## config.mk

```make
export PLATFORM = ihp-sg13g2
export DESIGN_NAME = cgra_axis_upsizer
export DESIGN_NICKNAME = d
export VERILOG_FILES = /design/src/rtl/cgra_axis_upsizer.sv
export SDC_FILE = /design/constraint.sdc
export NUM_CORES = 1
export LEC_CHECK = 0
export BUFFER_PORTS_ARGS = -buffer_cell sg13g2_buf_2
export CAP_MARGIN = 20
export CORE_UTILIZATION = 37
export DETAILED_ROUTE_END_ITERATION = 16
export PLACE_DENSITY = 0.55
export SYNTH_ARGS = -nofsm -noshare
export SYNTH_HDL_FRONTEND = slang
export SYNTH_SLANG_ARGS = --single-unit
```

## constraint.sdc

```tcl
create_clock -name clk -period 1.1 [get_ports clk]
set_input_delay 0.33 -clock clk [delete_from_list [all_inputs] [get_ports clk]]
set_output_delay 0.33 -clock clk [all_outputs]
set_load 0.03 [all_outputs]
```

## src/rtl/cgra_axis_upsizer.sv

```systemverilog
// cgra_axis_upsizer: packs BEATS narrow DMA AXI-Stream words into one wide
// beat for the CGRA AXIS bridge ingress. Little-endian: word 0 -> [DATA_W-1:0].
// Registered output stage, 1 narrow beat/cycle sustained.
// Optional: define CGRA_UPSIZER_ERRCNT_EN to add the err_short_cnt port,
// a saturating count of groups closed early by tlast.
module cgra_axis_upsizer #(
    parameter int DATA_W = 64,
    parameter int AXIS_W = 192
) (
    input  logic              clk,
    input  logic              rst,
    input  logic [DATA_W-1:0] s_axis_tdata,
    input  logic              s_axis_tvalid,
    input  logic              s_axis_tlast,
    output logic              s_axis_tready,
    output logic [AXIS_W-1:0] m_axis_tdata,
    output logic              m_axis_tvalid,
    output logic              m_axis_tlast,
    input  logic              m_axis_tready
`ifdef CGRA_UPSIZER_ERRCNT_EN
    ,
    output logic [15:0]       err_short_cnt
`endif
);

    localparam int BEATS = AXIS_W / DATA_W;
    localparam int CNT_W = (BEATS > 1) ? $clog2(BEATS) : 1;
    localparam logic [CNT_W-1:0] LAST_IDX = CNT_W'(BEATS - 1);

    if (((AXIS_W % DATA_W) != 0) || (BEATS < 2)) begin : g_param_chk
        $error("cgra_axis_upsizer: AXIS_W must be a multiple (>=2x) of DATA_W");
    end

    logic [CNT_W-1:0]              r_cnt;
    logic [BEATS-1:0][DATA_W-1:0]  r_acc;
    logic [BEATS-1:0][DATA_W-1:0]  r_out_data;
    logic                          r_out_valid;
    logic                          r_out_last;

    logic [BEATS-1:0][DATA_W-1:0]  w_assembled;
    logic                          w_ready;
    logic                          w_accept;
    logic                          w_complete;

    // Ready depends only on output-stage occupancy, never on s_axis_tvalid.
    assign w_ready    = !rst && (!r_out_valid || m_axis_tready);
    assign w_accept   = s_axis_tvalid && w_ready;
    assign w_complete = w_accept && ((r_cnt == LAST_IDX) || s_axis_tlast);

    // Merge the incoming word into slot cnt; slots above cnt are forced to zero.
    always_comb begin
        w_assembled = '0;
        for (int i = 0; i < BEATS; i++) begin
            if (CNT_W'(i) == r_cnt)
                w_assembled[i] = s_axis_tdata;
            else if (CNT_W'(i) < r_cnt)
                w_assembled[i] = r_acc[i];
            else
                w_assembled[i] = '0;
        end
    end

    // Accumulator and slot index; cleared whenever a group closes.
    always_ff @(posedge clk) begin
        if (rst) begin
            r_cnt <= '0;
            r_acc <= '0;
        end else if (w_accept) begin
            if (w_complete) begin
                r_cnt <= '0;
                r_acc <= '0;
            end else begin
                r_cnt <= r_cnt + 1'b1;
                r_acc <= w_assembled;
            end
        end
    end

    // Output register: load on completion (even during a handshake, giving
    // back-to-back beats), drop valid on a handshake with nothing new.
    always_ff @(posedge clk) begin
        if (rst) begin
            r_out_valid <= 1'b0;
            r_out_data  <= '0;
            r_out_last  <= 1'b0;
        end else if (w_complete) begin
            r_out_valid <= 1'b1;
            r_out_data  <= w_assembled;
            r_out_last  <= s_axis_tlast;
        end else if (r_out_valid && m_axis_tready) begin
            r_out_valid <= 1'b0;
        end
    end

    assign s_axis_tready = w_ready;
    assign m_axis_tvalid = r_out_valid;
    assign m_axis_tdata  = r_out_data;
    assign m_axis_tlast  = r_out_last;

`ifdef CGRA_UPSIZER_ERRCNT_EN
    logic [15:0] r_err_cnt;
    logic        w_short;

    // A completion before the last slot can only have been caused by tlast.
    assign w_short = w_complete && (r_cnt != LAST_IDX);

    // Saturating short-group counter, cleared only by reset.
    always_ff @(posedge clk) begin
        if (rst)
            r_err_cnt <= '0;
        else if (w_short && (r_err_cnt != 16'hFFFF))
            r_err_cnt <= r_err_cnt + 16'd1;
    end

    assign err_short_cnt = r_err_cnt;
`endif

endmodule

```

==> summary.md, run 1 <==
| Metric | Value |
|---|---|
| Fraction of layout cells with a size suffix above 1 | roughly a quarter |
| Vias | between 10000 and 15000 |
| Fin nets | 2698 |
| Synthesis warning total | 1 |
| Critical path launch point type | flip-flop |
| Critical Path End | m_axis_tdata[53]$_SDFFE_PP0P_ |
| Peak supply drop | 15900 uV |
| R2R Path Start | r_cnt[0]$_SDFFE_PP0P_ |
| Clock insertion delay at the later pin of the skew report | slightly below 0.3 ns |
| Setup crit end kind | flip-flop |
| Rows | 78 |
| Clk sinks | 388 |
| Cts hold-fix bufs | 0 |
| Worst slew margin | 90.7% |
| Max-fanout violation count | 0 |
| DIE WIDTH | around 330 um |
| H-tree depth | 3 |
| Hpwl dp | 56.5 mm |
| Final instance area | 0.0464 mm2 |
| Leakage power figure | 2960 nW |
| Max-cap violations | 0 |
| GR Overflow Total | 0 |
| Via/cell ratio | 5.40 |
| Worst setup path startpoint | r_cnt[0]$_SDFFE_PP0P_ |
| Boundary Pins | 264 |
| Worst endpoint required time | between 1 and 1.5 ns |
| Setup WS post-layout | -0.205 ns |
| Reg2reg setup slack | -0.21 ns |
| HP Class | reg -> reg |
| Sw frac | 16.5% |
| Largest net degree at the start of global routing | 9 |
| Antenna violations before repair | 0 |
| Root buffer cell | buf_16 |
| Failing checks | setup timing |
| First drt pass iteration count | 4 |
| WHS | 0.270 ns |
| Fin crit share | 119% |
| PD cells | 763 mW/mm2 |
| Min cycle time layout | 1.31 ns |
| Switching pwr | 5.85 mW |
| Cell-internal power | about 30 mW |
| Placed Instance Area | 0.0396 mm2 |
| Vias in the first global route | 15500 |
| # diodes | 0 |
| Combinational Power Share | around 8.0% |
| Synthesis-to-layout area growth | 41.7% |
| Mean Syn Cell Area | 19.4 um2 |
| Drt drc | 0 |
| Clk buf depth | 3 |
| Worst path arrival time | 1.47 ns |
| Clock-pin slew on the worst setup and hold paths | 0.02 ns |
| Crit-path max FO | 8 |
| Remaining antenna violation count | 0 |
| #FFs+latches synth | 388 |
| Initial Util | a little under two fifths |
| Setup violations, final | 366 |
| Core ar. | approximately 0.088 mm2 |
| CTS Buf Count | 58 |
| Fin Clk Skew | 0.00497 ns |
| Seq pwr share | 55.4% |
| Hold Fails Final Rpt | 0 |
| Dpl ws | -0.745 ns |
| Tightest Pin Transition | 0.234 ns |
| Total wire length | 73.7 mm |
| Worst path slowest cell | dfrbpq_1 |
| Register area share after synthesis | 58.1% |
| Setup CP Type | reg -> reg |
| Largest stage delay, worst path | 0.17 ns |
| CTS tree | built |
| WL/cell | 28.0 um |
| Pins Over Slew Limit | 0 |
| F_max | 0.766 GHz |
| Mapped Area | 0.0327 mm2 |
| Outcome | finished with violations |
| Number of cells on the worst reg-to-reg path | 10 |
| RSZ-0062 raised after global routing | yes |
| Clk pwr share | 36.6% |
| First-pass GRT wire length | 111 mm |
| Overall routing resource usage | 8.51% |
| DRT iter0 DRCs | ~490 |
| Tapcell Cnt | 0 |
| Crit path cell chain | nand2b_2, a221oi_1, buf_4, buf_16, buf_2, buf_16, buf_8, buf_8, nand2b_1, a21oi_2 |
| Post-synth cell types | 26 |
| Die area | 0.111 mm2 |
| Mapped Cells | ~1700 |
| Final RePlAce weighted congestion | 0.520 |
| Height of the die | 332 um |
| Port Buf Inserts | roughly 260 |
| FF-to-FF End | m_axis_tdata[53]$_SDFFE_PP0P_ |
worst min path at each step:
stage / slack (ns) / endpoint / cells after the start / startpoint
after detailed placement: 0.26 / r_acc[179]$_SDFFE_PP0P_ / 1 / r_acc[179]$_SDFFE_PP0P_
after global routing: 0.28 / r_acc[171]$_SDFFE_PP0P_ / 1 / r_acc[171]$_SDFFE_PP0P_
after floorplan: 0.25 / r_acc[128]$_SDFFE_PP0P_ / 1 / r_acc[128]$_SDFFE_PP0P_
final: 0.27 / r_acc[171]$_SDFFE_PP0P_ / 1 / r_acc[171]$_SDFFE_PP0P_
after CTS: 0.27 / r_acc[116]$_SDFFE_PP0P_ / 3 / s_axis_tdata[52]
after global placement: 0.26 / r_acc[185]$_SDFFE_PP0P_ / 1 / r_acc[185]$_SDFFE_PP0P_
critical path, delay by kind of cell (launching register included):
family	cells	cell delay [ns]
and+or+nand+nor	2	0.21
AOI/OAI and AO/OA	2	0.21
DFF	1	0.17
buffers and inverters	6	0.58
per-stage QoR:
stage	total power, mW	utilization, %	TNS (ns)	cells
after detailed placement	22.0	45.2	-152.03	2530
after floorplan	21.2	-	-7.10	2076
final	35.4	52.9	-31.56	2635
after CTS	35.2	50.7	-34.44	2616
after global placement	22.0	45.2	-143.13	2525
after global routing	36.3	52.9	-65.30	2635
power by group through the flow:
stage          clock, mW  sequential [mW]  combinational (mW)
6_report            12.9             19.6                2.83
5_1_grt             13.6             19.6                3.05
4_1_cts             13.1             19.6                2.50
3_5_place_dp           0             19.8                2.22
3_3_place_gp           0             19.8                2.21
2_1_floorplan          0             19.9                1.27
registers in the layout, indices dropped and copies added, names as in the netlist:
register and count:
m_axis_tlast 1, r_cnt 2, m_axis_tvalid 1, m_axis_tdata 192, r_acc 192
final cells by class:
type                       instances  area (um2)
fill                            4777       41200
sequential                       388       19000
multi-input combinational       1144       12200
timing repair buffer             646        9370
clock buffer                      65        2950
tie                              388        2820
inverter                           3        16.3
clock inverter                     1        10.9
layout by cell type, fill, tap and decap left out, types with 86 or more instances in the layout:
cell      instances
a21oi_1         111
a22oi_1         112
and2_1          127
buf_1           155
buf_16          132
buf_2           317
buf_8            86
dfrbpq_1        387
mux2_1          122
nand2b_1        146
nor2_1          107
tiehi           388
synth_stat cells, drive strengths merged:
| cell | n | share of area [%] |
|---|---|---|
| dfrbpq | 388 | 58 |
| buf | 153 | 6.6 |
| nand2b | 147 | 4.1 |
| nor2 | 133 | 2.9 |
| a21oi | 131 | 3.6 |
| and2 | 128 | 3.5 |
| mux2 | 128 | 7.1 |
| a22oi | 112 | 3.7 |
| nand2 | 82 | 1.8 |
| nor3 | 80 | 2.2 |
| nand3 | 66 | 1.8 |
| o21ai | 65 | 1.8 |
| nand3b | 49 | 1.9 |
| nor2b | 19 | 0.54 |
| inv | 3 | 0.050 |
| a221oi | 1 | 0.044 |
| nand4 | 1 | 0.033 |
| nor4 | 1 | 0.033 |
| or2 | 1 | 0.028 |
| tiehi | 1 | 0.022 |
routing by layer:
layer   wire length, um  GRT usage (%)  share of wire (%)  vias up
Metal5               12              0              0.016        -
Metal4              708              0               0.96        2
Metal3            34000           14.5                 46      115
Metal2            39000           20.0                 53     6488
Metal1                -              -                  -     7627
what timing repair did:
item                       CTS  global route
gates resized for setup    205           210
setup endpoints to repair  387           384
pin swaps                   54            94
setup buffers               25            23
cell families after synthesis:
kind of cell / synth area share, %
AO/OA/AOI/OAI: 9.19
AND/OR/NAND/NOR: 19.0
flip-flops: 58.1
other: 0.0222
buffers and inverters: 6.62
multiplexers: 7.10
(Power assumes the default switching activity.)
==> inputs of run 2 (changes only) <==
CORE_UTILIZATION = 40   (was 37)
PLACE_DENSITY = 0.59   (was 0.55)
==> run 2 against run 1 <==
  * The flow still finishes with violations (setup timing)
  * Total power barely moved
  * Clock-buffer cell count did not move
  * Sequential share of layout area rose by 0.092 points
  * Setup slack got worse by 0.055 ns
  * Utilization rose by 4.2 points
  * Sequential power barely moved
  * Global-route usage rose by 0.46 points
  * Register-to-register slack got worse by 0.05 ns
  * Largest power group unchanged
==> summary.md, run 2 (same netlist as run 1, synthesis figures left out) <==
| Metric | Value |
|---|---|
| Outcome | finished with violations |
| Failing checks | setup timing |
| Boundary Pins | 264 (unchanged) |
| Clk sinks | 388 (unchanged) |
| Peak supply drop | 17200 uV (+8.0%) |
| Clk pwr share | 36.7% (about the same) |
| WL/cell | 27.4 um (-1.9%) |
| CTS tree | built |
| Number of cells on the worst reg-to-reg path | 10 (unchanged) |
| Final Core Density | 57.1% (+4.2 points) |
| CTS Buf Count | 58 (unchanged) |
| GR Overflow Total | 0 (unchanged) |
| Hold Fails Final Rpt | 0 (unchanged) |
| DRT iter0 DRCs | 552 (+13%) |
| Switching pwr | 5.87 mW (+0.33%) |
| Fin Clk Skew | 0.00475 ns (-0.000213 ns) |
| Max-cap violations | 0 (unchanged) |
| Fin nets | 2693 (-0.19%) |
| DIE WIDTH | 321 um (-3.4%) |
| Multi-input gate area | 0.0123 mm2 (+0.86%) |
| # fillers | 4213 (-12%) |
| Via/cell ratio | 5.48 (+1.4%) |
| Overall routing resource usage | 8.97% (+0.46 points) |
| DR WL Metal3 | 33.0 mm (-3.0%) |
| Port Buf Inserts | 263 (unchanged) |
| FF-to-FF End | m_axis_tdata[176]$_SDFFE_PP0P_ |
| Worst endpoint required time | 1.26 ns (about the same) |
| RSZ-0062 raised after global routing | yes |
| First drt pass iteration count | 4 (unchanged) |
| Largest stage delay, worst path | 0.17 ns (about the same) |
| Fraction of layout cells with a size suffix above 1 | 26.5% (+0.28 points) |
| Max-fanout violation count | 0 (unchanged) |
| Worst Path Buf+Inv | 6 (unchanged) |
| Height of the die | 321 um (-3.4%) |
| Combinational Power Share | 7.9% (about the same) |
| Sw frac | 16.6% (+0.064 points) |
| Root buffer cell | buf_16 |
| Clk buf depth | 3 (unchanged) |
| Setup crit end kind | flip-flop |
| Setup CP Type | reg -> reg |
| Crit path cell chain | nand2b_2, a221oi_1, buf_2, buf_8, buf_16, buf_2, buf_8, buf_8, nand3_1, a21oi_1 |
| F_max | 0.735 GHz (-4.0%) |
| Leakage power figure | 2550 nW (-14%) |
| Initial Util | 40.4% (+3.1 points) |
| WL Metal4 | 1.07 mm (+52%) |
| First-pass GRT wire length | 109 mm (-1.6%) |
| Crit path top cell by count | buf_8 |
| Worst setup path startpoint | r_cnt[0]$_SDFFE_PP0P_ |
| Worst Hold Depth | 1 (unchanged) |
| Largest net degree at the start of global routing | 9 (unchanged) |
| Setup violations, final | 338 (-7.7%) |
| Rows | 75 (-3.8%) |
| Critical Path End | m_axis_tdata[176]$_SDFFE_PP0P_ |
| Tapcell Cnt | 0 (unchanged) |
| Vias | 14400 (+1.2%) |
| Seq pwr share | 55.4% (about the same) |
| Critical path launch point type | flip-flop |
| Register Area | 0.0190 mm2 (unchanged) |
| Drt drc | 0 (unchanged) |
| Die area | 0.103 mm2 (-6.7%) |
| H-tree depth | 3 (unchanged) |
| Overall Power | 35.4 mW (about the same) |
| Synthesis-to-layout area growth | 41.4% |
| Core ar. | 0.0810 mm2 (-7.6%) |
| Worst path slowest cell | dfrbpq_1 |
| Remaining antenna violation count | 0 (unchanged) |
| Hpwl dp | 55.0 mm (-2.6%) |
| # diodes | 0 (unchanged) |
| WP depth | 10 (unchanged) |
| Final TNS setup | -40.87 ns (-9.31 ns) |
| Cts hold-fix bufs | 0 (unchanged) |
| Total wire length | 72.2 mm (-2.1%) |
| HP Class | reg -> reg |
| Antenna violations before repair | 0 (unchanged) |
| Worst slew margin | 89.1% (-1.5 points) |
| Worst path arrival time | 1.52 ns (+0.05 ns) |
| Final RePlAce weighted congestion | 0.510 (-1.9%) |
| Placed Instance Area | 0.0398 mm2 (+0.55%) |
| Setup WS post-layout | -0.260 ns (-0.0546 ns) |
| R2R Path Start | r_cnt[0]$_SDFFE_PP0P_ |
| PD cells | 764 mW/mm2 (+0.17%) |
| Vias in the first global route | 15600 (+0.80%) |
| Clock insertion delay at the later pin of the skew report | 0.29 ns (about the same) |
| Min cycle time layout | 1.36 ns (+0.0546 ns) |
| Clock-pin slew on the worst setup and hold paths | 0.03 ns (about the same) |
| Reg2reg setup slack | -0.26 ns (-0.05 ns) |
| Dpl ws | -0.625 ns (+0.120 ns) |
| Cell-internal power | 29.5 mW (-0.13%) |
| Commonest cells after routing, fill and taps aside | tiehi (388), dfrbpq_1 (387), buf_2 (307), buf_1 (161), nand2b_1 (146) |
| Pins Over Slew Limit | 0 (unchanged) |
| Wl on Metal2 | 38.1 mm (-2.3%) |
| Final instance area | 0.0463 mm2 (-0.22%) |
| Most common cell after layout, fill and taps aside | tiehi |
| Family with the most delay on the worst path | buffers and inverters |
| Tightest Pin Transition | 0.273 ns (+0.0388 ns) |
| Fin crit share | 124% (+5.0 points) |
| Crit-path max FO | 7 (-1) |
==> run 2: repair_timing <==
item | 4_1_cts | 5_1_grt
endpoints found under the setup margin | 389 | 388
gates resized for setup | 228 | 138
pin swaps | 106 | 60
setup buffers | 30 | 19
==> run 2: power groups by stage <==
| stage | Clock, mW | Combinational [mW] | Sequential, mW |
|---|---|---|---|
| final | 13.0 | 2.79 | 19.6 |
| after global routing | 13.6 | 3.01 | 19.6 |
| after CTS | 13.1 | 2.63 | 19.6 |
| after detailed placement | 0 | 2.27 | 19.8 |
| after global placement | 0 | 2.25 | 19.7 |
| after floorplan | 0 | 1.27 | 19.9 |
==> run 2: worst min-delay path by stage <==
stage	slack, ns	endpoint	from
final	0.27	r_acc[166]$_SDFFE_PP0P_	r_acc[166]$_SDFFE_PP0P_
after global routing	0.28	r_acc[178]$_SDFFE_PP0P_	r_acc[178]$_SDFFE_PP0P_
after CTS	0.27	r_acc[109]$_SDFFE_PP0P_	s_axis_tdata[45]
after detailed placement	0.27	r_acc[186]$_SDFFE_PP0P_	r_acc[186]$_SDFFE_PP0P_
after global placement	0.26	r_acc[151]$_SDFFE_PP0P_	r_acc[151]$_SDFFE_PP0P_
after floorplan	0.25	r_acc[128]$_SDFFE_PP0P_	r_acc[128]$_SDFFE_PP0P_
==> run 2: metal layers <==
metal	GRT usage, %	vias up	part of all wire (%)
Metal1	-	7621	-
Metal2	21.4	6609	53
Metal3	15.1	175	46
Metal4	0	0	1.5
Metal5	0	-	0
==> run 2: layout make-up <==
class / count / share of cell area [%]
Multi-Input combinational cell: 1144 / 26.6
Inverter: 3 / 0.0353
Timing Repair Buffer: 641 / 19.8
Clock buffer: 65 / 6.37
Clock inverter: 1 / 0.0235
Tie cell: 388 / 6.09
Sequential cell: 388 / 41.1
==> run 2: worst reg2reg max path, delay by kind of cell (launching register included) <==
kind                   cells  stage delay (ns)
AO/OA/AOI/OAI              2             0.25
buffers and inverters      6             0.59
flip-flops                 1             0.17
AND/OR/NAND/NOR            2             0.24
==> run 2: through the flow <==
step                      hold slack [ns]  std cells
after floorplan                     0.255       2076
after global placement              0.263       2514
after detailed placement            0.266       2520
after CTS                           0.269       2615
after global routing                0.280       2630
final                               0.270       2630
==> inputs of run 3 (changes only) <==
CORE_ASPECT_RATIO = 0.5   (was not set)
PLACE_DENSITY = 0.7   (was 0.59)
TNS_END_PERCENT = 100   (was not set)
==> run 3 against run 2 <==
  * The run still ends with setup timing unresolved
  * Setup slack improved by 0.072 ns
  * Fmax rose by 5.6%
  * Sequential share of layout area increased by 0.85 points
  * Die area grew 1.2%
  * Flip-flop and latch count stayed put
  * Via count decreased by 0.76%
  * Cell count decreased by 0.99%
  * Register-to-register slack better by 0.07 ns
  * Clock-buffer cell count is the same
  * Design area down 2.0%
  * Routed wire length fell by 1.2%
==> summary.md, run 3 (same netlist as run 1, synthesis figures left out) <==
| Metric | Value |
|---|---|
| Vias in the first global route | 14900 (-4.6%) |
| Largest stage delay, worst path | 0.20 ns (+0.03 ns) |
| # diodes | 0 (unchanged) |
| Setup violations, final | 262 (-22%) |
| Tightest Pin Transition | 0.208 ns (-0.0649 ns) |
| Hpwl dp | 54.3 mm (-1.3%) |
| Worst endpoint required time | 1.21 ns (-0.05 ns) |
| RSZ-0062 raised after global routing | yes |
| Setup crit end kind | flip-flop |
| Worst slew margin | 91.7% (+2.6 points) |
| Rows | 53 (-29%) |
| Crit path cell chain | nand2b_2, a221oi_1, buf_2, buf_16, buf_16, buf_16, nor2_1, nor3_1 |
| Min cycle time layout | 1.29 ns (-0.0716 ns) |
| Crit-path max FO | 8 (+1) |
| Clock-pin slew on the worst setup and hold paths | 0.03 ns (about the same) |
| Setup CP Type | reg -> reg |
| Synthesis-to-layout area growth | 38.5% |
| Setup WS post-layout | -0.188 ns (+0.0716 ns) |
| Fraction of layout cells with a size suffix above 1 | 24.7% (-1.8 points) |
| Clk buf depth | 3 (unchanged) |
| # fillers | 4169 (-1.0%) |
| Max-fanout violation count | 0 (unchanged) |
| HP Class | reg -> reg |
| Overall routing resource usage | 8.54% (-0.43 points) |
| CTS Buf Count | 58 (unchanged) |
| DRT iter0 DRCs | 807 (+46%) |
| PD cells | 776 mW/mm2 (+1.6%) |
| Max-cap violations | 0 (unchanged) |
| Remaining antenna violation count | 0 (unchanged) |
| Port Buf Inserts | 263 (unchanged) |
| Antenna violations before repair | 0 (unchanged) |
| Pins Over Slew Limit | 0 (unchanged) |
| Post-route insts no fill | 2604 (-0.99%) |
| Core ar. | 0.0810 mm2 (about the same) |
| DIE WIDTH | 440 um (+37%) |
| Final RePlAce weighted congestion | 0.475 (-7.0%) |
| Initial Util | 40.4% (about the same) |
| GR Overflow Total | 0 (unchanged) |
| Drt drc | 0 (unchanged) |
| First-pass GRT wire length | 107 mm (-2.4%) |
| Boundary Pins | 264 (unchanged) |
| Crit path top cell by count | buf_16 |
| Tapcell Cnt | 0 (unchanged) |
| F_max | 0.776 GHz (+5.6%) |
| Vias | 14300 (-0.76%) |
| GR Util Metal4 | 0.0787% (+0.079 points) |
| Commonest cells after routing, fill and taps aside | tiehi (388), dfrbpq_1 (386), buf_2 (329), nand2b_1 (145), and2_1 (128) |
| Fin crit share | 117% (-6.5 points) |
| First drt pass iteration count | 5 (+1) |
| Fin nets | 2667 (-0.97%) |
| GR Util Metal3 | 11.8% (-3.3 points) |
| WL/cell | 27.4 um (-0.18%) |
| Total wire length | 71.3 mm (-1.2%) |
| Outcome | finished with violations |
| GRT busiest layer | Metal2 |
| Worst path slowest cell | a221oi_1 |
| Critical path launch point type | flip-flop |
| Die area | 0.104 mm2 (+1.2%) |
| Most common cell after layout, fill and taps aside | tiehi |
| Hold Fails Final Rpt | 0 (unchanged) |
| CTS tree | built |
| Fin Clk Skew | 0.00659 ns (+0.00183 ns) |
| # placed instances | 2515 (-0.20%) |
| Via/cell ratio | 5.49 (+0.23%) |
| Height of the die | 237 um (-26%) |
| Failing checks | setup timing |
| Clk sinks | 388 (unchanged) |
| Leakage power figure | 2610 nW (+2.0%) |
| Largest net degree at the start of global routing | 9 (unchanged) |
| H-tree depth | 3 (unchanged) |
| Clock insertion delay at the later pin of the skew report | 0.29 ns (about the same) |
| Peak supply drop | 23300 uV (+35%) |
| Root buffer cell | buf_16 |
| GR Metal2 Demand/Resource | 23.8% (+2.4 points) |
| Worst path arrival time | 1.40 ns (-0.12 ns) |
| Overall Power | 35.2 mW (-0.47%) |
run 3: cell types whose count changed in the layout (fill, tap and decap cells not counted), moves of 12 or more:
cell,before,now
nand2_2,33,12
a21oi_1,94,113
nand2_1,49,70
buf_1,161,125
nor3_2,41,27
a21oi_2,37,18
nor3_1,39,53
buf_2,307,329
buf_16,124,112
run 3: layer usage:
layer / wire length (um) / share of wire [%] / up-vias
Metal1: - / - / 7582
Metal2: 43400 / 61 / 6452
Metal3: 26200 / 37 / 260
Metal4: 1730 / 2.4 / 2
Metal5: 13 / 0.018 / -
run 3: path summary, 6_finish.rpt:
path / to / from / cells past startpoint / slack, ns
setup / recovery: m_axis_tdata[103]$_SDFFE_PP0P_ / r_cnt[0]$_SDFFE_PP0P_ / 8 / -0.19
setup reg to reg: m_axis_tdata[103]$_SDFFE_PP0P_ / r_cnt[0]$_SDFFE_PP0P_ / 8 / -0.19
hold / removal: r_acc[188]$_SDFFE_PP0P_ / r_acc[188]$_SDFFE_PP0P_ / 1 / 0.27
hold reg to reg: r_acc[188]$_SDFFE_PP0P_ / r_acc[188]$_SDFFE_PP0P_ / 1 / 0.27
run 3: report_power, final:
group / internal (mW) / switching, mW
clock network: 8.59 / 4.33
logic: 1.34 / 1.34
registers: 19.5 / 0.103
total: 29.4 / 5.77
run 3: through the flow:
step / util [%] / hold WS (ns) / setup TNS, ns / area [um2] / setup slack [ns]
floorplan: - / 0.255 / -7.10 / 35700 / -0.0487
global placement: 49.0 / 0.263 / -127.03 / 39600 / -0.465
detailed placement: 49.0 / 0.266 / -148.50 / 39700 / -0.800
CTS: 53.9 / 0.273 / -20.25 / 43600 / -0.147
global route: 56.0 / 0.272 / -42.55 / 45300 / -0.237
finish: 56.0 / 0.269 / -18.00 / 45300 / -0.188
run 3: area by class of cell:
type / count / area, um2 / share of cell area [%]
inverters: 3 / 16.3 / 0.0360
multi-input cells: 1144 / 12000 / 26.4
clock buffers: 65 / 2950 / 6.50
clock inverters: 1 / 10.9 / 0.0240
flip-flops and latches: 388 / 19000 / 41.9
tie cells: 388 / 2820 / 6.21
repair buffers: 615 / 8550 / 18.9
run 3: worst max-delay path: cells and delay by family (launching register included):
family	cells	cell delay, ns
flops	1	0.17
buf+inv	4	0.41
compound gates	1	0.20
simple gates	3	0.33
run 3: timing repair:
action / 4_1_cts / 5_1_grt
gates resized for setup: 132 / 177
pin swaps: 42 / 64
setup endpoints to repair: 383 / 386
hold buffers: 0 / 0
setup buffers: 13 / 18
